==> config.mk <==
export PLATFORM = asap7
export DESIGN_NAME = pipe_hazard_ctrl
export DESIGN_NICKNAME = d
export VERILOG_FILES = /design/src/rtl/cpu_ctrl_pkg.sv /design/src/rtl/loaduse_detect.sv /design/src/rtl/pipe_hazard_ctrl.sv
export SDC_FILE = /design/constraint.sdc
export NUM_CORES = 1
export LEC_CHECK = 0
export ABC_AREA = 1
export ABC_CLOCK_PERIOD_IN_PS = 555
export BUFFER_PORTS_ARGS = -buffer_cell BUFx2_ASAP7_75t_R
export CAP_MARGIN = 10
export CORE_UTILIZATION = 45
export CORNER = WC
export CTS_CLUSTER_DIAMETER = 50
export DETAILED_ROUTE_END_ITERATION = 10
export PLACE_DENSITY = 0.77
export SYNTH_ARGS = -nofsm -noshare
export SYNTH_HDL_FRONTEND = slang
export SYNTH_SLANG_ARGS = --single-unit
==> constraint.sdc <==
# times in ps, capacitances in fF
create_clock -name clk -period 555 [get_ports clk]
set_input_delay 27.75 -clock clk [delete_from_list [all_inputs] [get_ports clk]]
set_output_delay 27.75 -clock clk [all_outputs]
set_load 10 [all_outputs]
==> src/rtl/cpu_ctrl_pkg.sv <==
// cpu_ctrl_pkg: shared FSM states, pc_sel encodings and drain default for pipeline control
package cpu_ctrl_pkg;
  typedef enum logic [1:0] {ST_RUN, ST_DRAIN, ST_REDIRECT} hz_state_e;
  localparam logic [1:0] PCSEL_SEQ = 2'd0;
  localparam logic [1:0] PCSEL_BR = 2'd1;
  localparam logic [1:0] PCSEL_TRAP = 2'd2;
  localparam logic [1:0] PCSEL_MEPC = 2'd3;
  localparam int DRAIN_CYCLES_DEFAULT = 3;
endpackage

==> src/rtl/loaduse_detect.sv <==
// loaduse_detect: flags an ID-stage read of the register a load in EX is about to write
module loaduse_detect (
  input  logic [4:0] id_rs1,
  input  logic [4:0] id_rs2,
  input  logic       id_use_rs1,
  input  logic       id_use_rs2,
  input  logic [4:0] ex_rd,
  input  logic       ex_memread,
  output logic       hazard
);
  assign hazard = ex_memread && ex_rd != 5'd0 &&
                  ((id_use_rs1 && id_rs1 == ex_rd) || (id_use_rs2 && id_rs2 == ex_rd));
endmodule

==> src/rtl/pipe_hazard_ctrl.sv <==
// pipe_hazard_ctrl: stall/flush sequencer and drain-then-redirect interrupt entry for the 5-stage pipe.
// Optional HAZ_PERF_CNT_EN adds stall-cycle and load-use event counters.
module pipe_hazard_ctrl
  import cpu_ctrl_pkg::*;
#(
  parameter int DRAIN_CYCLES = DRAIN_CYCLES_DEFAULT,
  parameter int XLEN = 32
) (
  input  logic            clk,
  input  logic            rst,
  input  logic            imem_busy,
  input  logic            dmem_busy,
  input  logic [4:0]      id_rs1,
  input  logic [4:0]      id_rs2,
  input  logic            id_use_rs1,
  input  logic            id_use_rs2,
  input  logic [4:0]      ex_rd,
  input  logic            ex_memread,
  input  logic            ex_br_taken,
  input  logic            ex_mret,
  input  logic [XLEN-1:0] ex_br_target,
  input  logic [XLEN-1:0] ifid_pc,
  input  logic            irq_pending,
  input  logic            mie,
  output logic            stall_pc,
  output logic            stall_ifid,
  output logic            stall_idex,
  output logic            stall_exmem,
  output logic            stall_memwb,
  output logic            flush_ifid,
  output logic            flush_idex,
  output logic            flush_exmem,
  output logic [1:0]      pc_sel,
  output logic            trap_taken,
  output logic [XLEN-1:0] trap_epc
`ifdef HAZ_PERF_CNT_EN
  ,
  output logic [31:0]     perf_stall_cycles,
  output logic [31:0]     perf_loaduse_cnt
`endif
);
  hz_state_e  state;
  logic [7:0] cnt;
  logic [7:0] cnt_nxt;
  logic       lu_raw;
  logic       live;
  logic       mem_hold;
  logic       redir;
  logic       ctl;
  logic       br_hold;
  logic       br_go;
  logic       lu;
  logic       fetch_hold;
  logic       accept;

  loaduse_detect u_lu (
    .id_rs1     (id_rs1),
    .id_rs2     (id_rs2),
    .id_use_rs1 (id_use_rs1),
    .id_use_rs2 (id_use_rs2),
    .ex_rd      (ex_rd),
    .ex_memread (ex_memread),
    .hazard     (lu_raw)
  );

  // Each term is exclusive of everything above it in priority; reset masks all of them.
  always_comb begin
    live       = !rst && !dmem_busy;
    mem_hold   = !rst && dmem_busy;
    redir      = live && state == ST_REDIRECT;
    ctl        = live && state != ST_REDIRECT && (ex_br_taken || ex_mret);
    br_hold    = ctl && imem_busy;
    br_go      = ctl && !imem_busy;
    lu         = live && state != ST_REDIRECT && !ctl && lu_raw;
    fetch_hold = live && state != ST_REDIRECT && !ctl && !lu && (imem_busy || state == ST_DRAIN);
    accept     = live && state == ST_RUN && irq_pending && mie && !ctl && !lu;
    cnt_nxt    = cnt - {7'd0, cnt != 8'd0};
  end

  assign stall_pc    = mem_hold || br_hold || lu || fetch_hold;
  assign stall_ifid  = mem_hold || br_hold || lu;
  assign stall_idex  = mem_hold || br_hold;
  assign stall_exmem = mem_hold;
  assign stall_memwb = mem_hold;
  assign flush_ifid  = redir || br_go || fetch_hold;
  assign flush_idex  = redir || br_go || lu;
  assign flush_exmem = redir || br_hold;
  assign trap_taken  = redir;
  assign pc_sel      = redir ? PCSEL_TRAP : br_go ? (ex_mret ? PCSEL_MEPC : PCSEL_BR) : PCSEL_SEQ;

  // A control transfer resolving during DRAIN becomes the resume point of the trap.
  always_ff @(posedge clk or posedge rst) begin
    if (rst) begin
      state    <= ST_RUN;
      cnt      <= 8'd0;
      trap_epc <= '0;
    end else if (!dmem_busy) begin
      if (accept) begin
        trap_epc <= ifid_pc;
        cnt      <= 8'(DRAIN_CYCLES);
        state    <= ST_DRAIN;
      end
      if (state == ST_DRAIN) begin
        if (ctl) trap_epc <= ex_br_target;
        cnt <= cnt_nxt;
        if (cnt_nxt == 8'd0) state <= ST_REDIRECT;
      end
      if (state == ST_REDIRECT) state <= ST_RUN;
    end
  end

`ifdef HAZ_PERF_CNT_EN
  always_ff @(posedge clk or posedge rst) begin
    if (rst) begin
      perf_stall_cycles <= '0;
      perf_loaduse_cnt  <= '0;
    end else begin
      if (stall_pc || stall_ifid || stall_idex || stall_exmem || stall_memwb ||
          flush_ifid || flush_idex || flush_exmem)
        perf_stall_cycles <= perf_stall_cycles + 32'd1;
      if (lu) perf_loaduse_cnt <= perf_loaduse_cnt + 32'd1;
    end
  end
`endif
endmodule

==> results.json, run 1 <==
{
  "status": "complete, no violations",
  "dp_hpwl_um": 825,
  "worstHoldStart": "ifid_pc[22]",
  "grt_pass1_wl_mm": 1.87,
  "drc": 0,
  "power_density_nw_per_um2": 7150,
  "yosys-top-cells-count": "INVx1, OAI21x1, NAND2x1, DFFASRHQNx1, OA21x2",
  "cts.htree.levels": 2,
  "endpoint_kind": "output pin",
  "relSlewSlack": 0.363,
  "fin_cells": 724,
  "cts_num_sinks": 42,
  "wirelength_mm": 1.10,
  "dr_wl_m4_um": 90,
  "gr-total-overflow": 0,
  "r2r_slack_ps": 49,
  "fin_setup_tns_ps": 0,
  "holdWs_ps": 5.91,
  "finalPower_w": 0.000491,
  "synth_flop_cell": "DFFASRHQNx1",
  "place.gp.congestion": 0.566,
  "drv_slew": 0,
  "setup_viol": 0,
  "leakagePower_nw": 750,
  "ys_seq_elements": 42,
  "dp.cells": 649,
  "synth.top_cell.area_share": 0.313,
  "synth.distinct_cells": 30,
  "dr_total_vias": 4170,
  "via_per_inst": 5.76,
  "cp.required_ps": 527,
  "drv_cap": 0,
  "cts.path.max_buffers": 2,
  "yosysMostFrequentCell": "INVx1",
  "io_pins": 133,
  "drt-pass1-iter-count": 3,
  "fin_ws_ps": 29.4,
  "cts_resized": 0,
  "critPathMaxFanout": 4,
  "hp-class": "input pin to flop",
  "async_flop_share": 1.00,
  "finalCritPeriodShare": 0.947,
  "rows": 39,
  "cts_root_buffer": "BUFx2",
  "initial_core_util": 0.457,
  "worst_pin_slew_ps": 204,
  "final_hold_viol_count": 0,
  "fmax_mhz": 1900,
  "worst_clock_skew_ps": 9.34,
  "ir_drop_mv": 3.97,
  "die_y_um": 12.6,
  "area_growth_pct": 34.8,
  "num-nets-final": 735,
  "grt_use_total": 0.0859,
  "dpl_worst_slack_ps": 60.8,
  "ys_top_cells_by_area": "DFFASRHQNx1, OAI21x1, NAND2x1",
  "cts-buffers-inserted": 5,
  "yosysSeqAreaShare": 0.313,
  "rsz0062_at_grt": "false",
  "die_area_um2": 160,
  "drive_gt1_frac": 0.498,
  "arrival_ps": 498,
  "antenna_cells": 0,
  "drt-m2-wl_um": 396,
  "clock_latency_ps": 85,
  "netlist_instances": 414,
  "grt_max_degree": 37,
  "tritoncts": "done",
  "ant_nets": 0,
  "reg2reg_from": "state[0]",
  "io_buffer_count": 132,
  "die_w_um": 12.6,
  "drtIter0Drc": 32,
  "routed-wl-m3_um": 542,
  "yosys_warnings": 1,
  "avgRoutedWirePerCell_um": 1.52,
  "syn_avg_cell_area_um2": 0.123,
  "fin_crit_ps": 526,
  "yosysTopAreaCell": "DFFASRHQNx1",
  "clk_pin_slew_ps": 69,
  "core_um2": 111,
  "crit_path_start": "state[0]",
  "grt_pass1_vias": 4263,
  "netlist_area_um2": 50.9,
  "crit_path_start_kind": "flop",
  "worstSetupPathType": "flop to output pin"
}
==> metal layers <==
metal	global-route usage	share of wire	vias up
M1	-	-	1701
M2	0.182	0.36	2155
M3	0.176	0.49	222
M4	0.0286	0.082	90
M5	0.0329	0.064	2
M6	0	0	0
M7	0	0	-
==> registers in the layout, indices dropped and copies added (netlist names) <==
name,cells
cnt,8
state,2
trap_epc,32
==> what timing repair did <==
item | in CTS | in global routing
hold buffers | 65 | 0
setup buffers | 0 | 2
endpoints found under the setup margin | 0 | 1
endpoints found under the hold margin | 60 | 0
==> placed cells by master (no fill, tap or decap), types with 2 or more instances in the layout <==
cell type / synthesis / final
XOR2x2: 2 / 2
XNOR2x2: 10 / 10
NOR3x1: 2 / 2
BUFx5: 3 / 2
AND2x2: 29 / 29
NOR2x1: 6 / 6
AOI21x1: 3 / 3
NAND2x1: 66 / 66
DFFASRHQNx1: 42 / 42
BUFx2: 13 / 206
OR2x2: 2 / 2
NAND2x2: 12 / 12
AO21x1: 8 / 8
TIEHIx1: 1 / 42
OA21x2: 37 / 37
AND2x4: 11 / 11
INVx2: 0 / 2
OAI21x1: 70 / 70
OAI22x1: 2 / 2
BUFx6f: 5 / 2
INVx1: 75 / 73
AND3x1: 6 / 6
==> critical path: stages (launching register included) <==
cell         delay [ps]
DFFASRHQNx1         119
INVx1                38
OA21x2               44
AND2x4               32
NAND2x1              18
OR2x2                46
NAND2x1              25
AO21x1               31
BUFx2                60
==> where the power goes <==
group	switching (W)	total, W	internal (W)
Combinational	0.000207	0.000331	0.000124
Clock	0.0000250	0.0000400	0.0000150
Sequential	0.0000132	0.000120	0.000107
Total	0.000245	0.000491	0.000246
==> final cells by class <==
cell class / instances / area (um^2)
Fill cell: 581 / 42.8
Multi-Input combinational cell: 273 / 29.3
Sequential cell: 42 / 15.9
Timing Repair Buffer: 206 / 15.3
Inverter: 75 / 3.31
Tap cell: 78 / 2.27
Tie cell: 42 / 1.84
Clock buffer: 6 / 0.569
Clock inverter: 2 / 0.190
==> cell families (layout without fill, tap and decap cells) <==
| logic type | count (synthesis) | count (layout) | synth area share |
|---|---|---|---|
| xor+xnor | 12 | 12 | 0.0378 |
| flops | 42 | 42 | 0.313 |
| buf+inv | 98 | 289 | 0.111 |
| simple gates | 138 | 138 | 0.269 |
| compound gates | 123 | 123 | 0.269 |
| other cells | 1 | 42 | 0.000859 |
==> metrics by stage <==
step	cell area (um^2)	utilization
floorplan	52.7	-
global placement	63.0	0.566
detailed placement	63.0	0.566
CTS	68.5	0.615
global route	68.7	0.616
finish	68.7	0.616
==> path summary, 6_finish.rpt <==
| path | to | cells after the start |
|---|---|---|
| worst max register to register | trap_epc[28] | 9 |
| max in group asynchronous | trap_epc[21] | 4 |
| worst max-delay path | stall_pc | 8 |
| worst min-delay path | trap_epc[22] | 6 |
| worst min register to register | cnt[2] | 1 |
| min in group asynchronous | cnt[2] | 3 |
Power figures use the tool's default switching activity.
==> inputs of run 2 (changes only) <==
--- a/config.mk
+++ b/config.mk
@@ -5,7 +5,6 @@
 export SDC_FILE = /design/constraint.sdc
 export NUM_CORES = 1
 export LEC_CHECK = 0
-export ABC_AREA = 1
 export ABC_CLOCK_PERIOD_IN_PS = 555
 export BUFFER_PORTS_ARGS = -buffer_cell BUFx2_ASAP7_75t_R
 export CAP_MARGIN = 10
@@ -13,7 +12,8 @@
 export CORNER = WC
 export CTS_CLUSTER_DIAMETER = 50
 export DETAILED_ROUTE_END_ITERATION = 10
-export PLACE_DENSITY = 0.77
+export MAX_ROUTING_LAYER = M5
+export PLACE_DENSITY = 0.79
 export SYNTH_ARGS = -nofsm -noshare
 export SYNTH_HDL_FRONTEND = slang
 export SYNTH_SLANG_ARGS = --single-unit
==> run 2 against run 1 <==
Effect of this change:
- register-to-register slack improved by 4 ps
- final area decreased by 9.0%
- non-clock buffer count increased by 31
- largest cell class unchanged
- critical path type unchanged
- hold slack improved by 0.17 ps
==> results.json, run 2 <==
{
  "status": "complete, no violations",
  "netlist_instances": 328,
  "switchingPower_w": 0.000236,
  "syn_avg_cell_area_um2": 0.130,
  "slowest_stage": "DFFASRHQNx1",
  "relSlewSlack": 0.302,
  "pwr-share-seq": 0.323,
  "crit_chain": "AO21x1 > OR3x1 > OA21x2 > OR3x1 > BUFx2",
  "crit_top_cell": "OR3x1",
  "ys_seq_elements": 42,
  "crit_path_start_kind": "flop",
  "grt_pass1_wl_mm": 1.93,
  "cts.path.max_buffers": 2,
  "regArea_um2": 15.9,
  "yosys_warnings": 1,
  "r2r-end": "trap_epc[4]",
  "async_flop_share": 1.00,
  "yosysTopAreaCell": "DFFASRHQNx1",
  "wirelength_mm": 1.18,
  "fillers": 484,
  "cts_root_buffer": "BUFx2",
  "r2r_slack_ps": 52,
  "leakagePower_nw": 616,
  "arrival_ps": 500,
  "worstHoldStart": "dmem_busy",
  "clkPwrFrac": 0.078,
  "ant_nets": 0,
  "regMostFlops": "trap_epc",
  "final_hold_viol_count": 0,
  "path_buf_inv": 1,
  "initial_core_util": 0.468,
  "io_buffer_count": 132,
  "ir_drop_mv": 3.18,
  "die_area_um2": 138,
  "fin_cells": 660,
  "die_y_um": 11.7,
  "endpoint_kind": "output pin",
  "fin_crit_ps": 528,
  "critPathMaxFanout": 7,
  "internal_power_w": 0.000240,
  "grt_use_total": 0.139,
  "final_common_cell": "BUFx2",
  "clock_latency_ps": 83,
  "dp_hpwl_um": 831,
  "reg2reg_from": "state[0]",
  "cts_num_sinks": 42,
  "avgRoutedWirePerCell_um": 1.79,
  "core_um2": 91.3,
  "ys_top_cells_by_area": "DFFASRHQNx1, AOI221x1, INVx1",
  "hp-class": "input pin to flop",
  "hold_path_end": "state[1]",
  "antenna_cells": 0,
  "yosys-top-cells-count": "INVx1, DFFASRHQNx1, OA211x2, AOI221x1, NOR2x1",
  "crit_path_start": "state[0]",
  "drt-pass1-iter-count": 4,
  "yosysMostFrequentCell": "INVx1",
  "tritoncts": "done",
  "rsz0062_at_grt": "false",
  "cts.htree.levels": 2,
  "yosysSeqAreaShare": 0.373,
  "drc": 0,
  "worst_clock_skew_ps": 9.55,
  "num-nets-final": 679,
  "die_w_um": 11.7,
  "cts-buffers-inserted": 5,
  "multi_input_area_um2": 20.3,
  "path_delay_family": "flip-flops",
  "reg2reg_depth": 6,
  "finalCritPeriodShare": 0.951,
  "dp.cells": 555,
  "grt_max_degree": 35,
  "area_growth_pct": 46.2,
  "largest_register_ffs": 32,
  "final_cell_mix": "BUFx2, INVx1, DFFASRHQNx1, TIEHIx1, OA211x2",
  "drive_gt1_frac": 0.517,
  "worstSetupPathType": "flop to output pin",
  "clk_pin_slew_ps": 64,
  "drv_cap": 0,
  "holdPathStages": 4,
  "gr-total-overflow": 0,
  "power_density_nw_per_um2": 7630,
  "drtIter0Drc": 121,
  "fin_setup_tns_ps": 0,
  "dr_total_vias": 4092,
  "cts_resized": 0,
  "via_per_inst": 6.20,
  "place.gp.congestion": 0.615,
  "drv_slew": 0,
  "setup_viol": 0,
  "netlist_area_um2": 42.7,
  "grt_pass1_vias": 4106,
  "worst_pin_slew_ps": 224,
  "reg.largest.list": "trap_epc (32), cnt (8), state (2)",
  "synth_flop_cell": "DFFASRHQNx1",
  "fmax_mhz": 1890,
  "rows": 35,
  "max_stage_delay_ps": 140,
  "synth.distinct_cells": 27,
  "switching_share": 0.494,
  "combPwrFrac": 0.599,
  "io_pins": 133,
  "finalPower_w": 0.000477,
  "cp.required_ps": 527,
  "synth.top_cell.area_share": 0.373
}
[run 2: cell count changes after synthesis, moves of 7 or more]
cell      before  now
OAI21x1       70    2
NAND2x1       66    9
OA211x2        0   34
OA21x2        37    5
AND2x2        29    4
AOI221x1       0   23
INVx1         75   98
NOR2x1         6   19
NAND2x2       12    0
AND2x4        11    0
AOI211x1       0   11
AND4x1         1    8
[run 2: timing repair]
item	4_1_cts	5_1_grt
hold buffers	96	0
setup buffers	0	1
hold endpoints to repair	42	0
endpoints found under the setup margin	0	4
[run 2: layer usage]
metal  vias to the layer above  share of wire  wire (um)  track usage
M1                        1565              -          -            -
M2                        2120           0.31        367        0.218
M3                         336           0.50        584        0.229
M4                          71           0.14        160       0.0374
M5                           0          0.057         67       0.0336
M6                           0              0          0            -
M7                           -              0          0            -
[run 2: kinds of logic (layout without fill, tap and decap cells)]
kind of cell	Yosys count	count (layout)	synth area share
other	1	42	0.00102
DFF	42	42	0.373
buffers and inverters	122	343	0.150
and+or+nand+nor	60	60	0.127
AOI/OAI and AO/OA	92	92	0.308
xor gates and xnor gates	11	11	0.0413
[run 2: cell type report]
type	instances	area share
clock inverter	2	0.00233
timing repair buffer	237	0.278
multi-input combinational	163	0.326
tap	70	0.0327
tie	42	0.0294
clock buffer	6	0.00864
sequential	42	0.255
inverter	98	0.0689
[run 2: worst min-delay path, cell delays in order]
cell and delay, ps:
BUFx2 23, BUFx2 37, INVx1 21, AOI21x1 16
[run 2: how the worst max path moves through the flow]
stage	to	slack, ps	depth (start not counted)
detailed placement	trap_epc[31]	73	6
CTS	flush_ifid	2	6
global route	flush_ifid	8	5
finish	flush_ifid	27	5
global placement	trap_epc[31]	90	6
floorplan	flush_ifid	80	7
[run 2: power by group through the flow]
stage          clock network (W)  logic [W]  registers, W
5_1_grt                0.0000395   0.000296      0.000156
2_1_floorplan                  0   0.000200      0.000151
4_1_cts                0.0000369   0.000283      0.000154
3_5_place_dp                   0   0.000248      0.000156
3_3_place_gp                   0   0.000245      0.000155
6_report               0.0000372   0.000285      0.000154
[run 2: per-stage QoR]
step / setup WS [ps] / utilization / instance area [um^2] / hold WS, ps
after CTS: 1.83 / 0.683 / 62.4 / 6.64
final: 27.0 / 0.684 / 62.5 / 6.08
after global placement: 90.3 / 0.599 / 54.7 / 56.1
after detailed placement: 73.4 / 0.599 / 54.7 / 59.1
after floorplan: 80.4 / - / 44.5 / 37.4
after global routing: 7.94 / 0.684 / 62.5 / 4.81
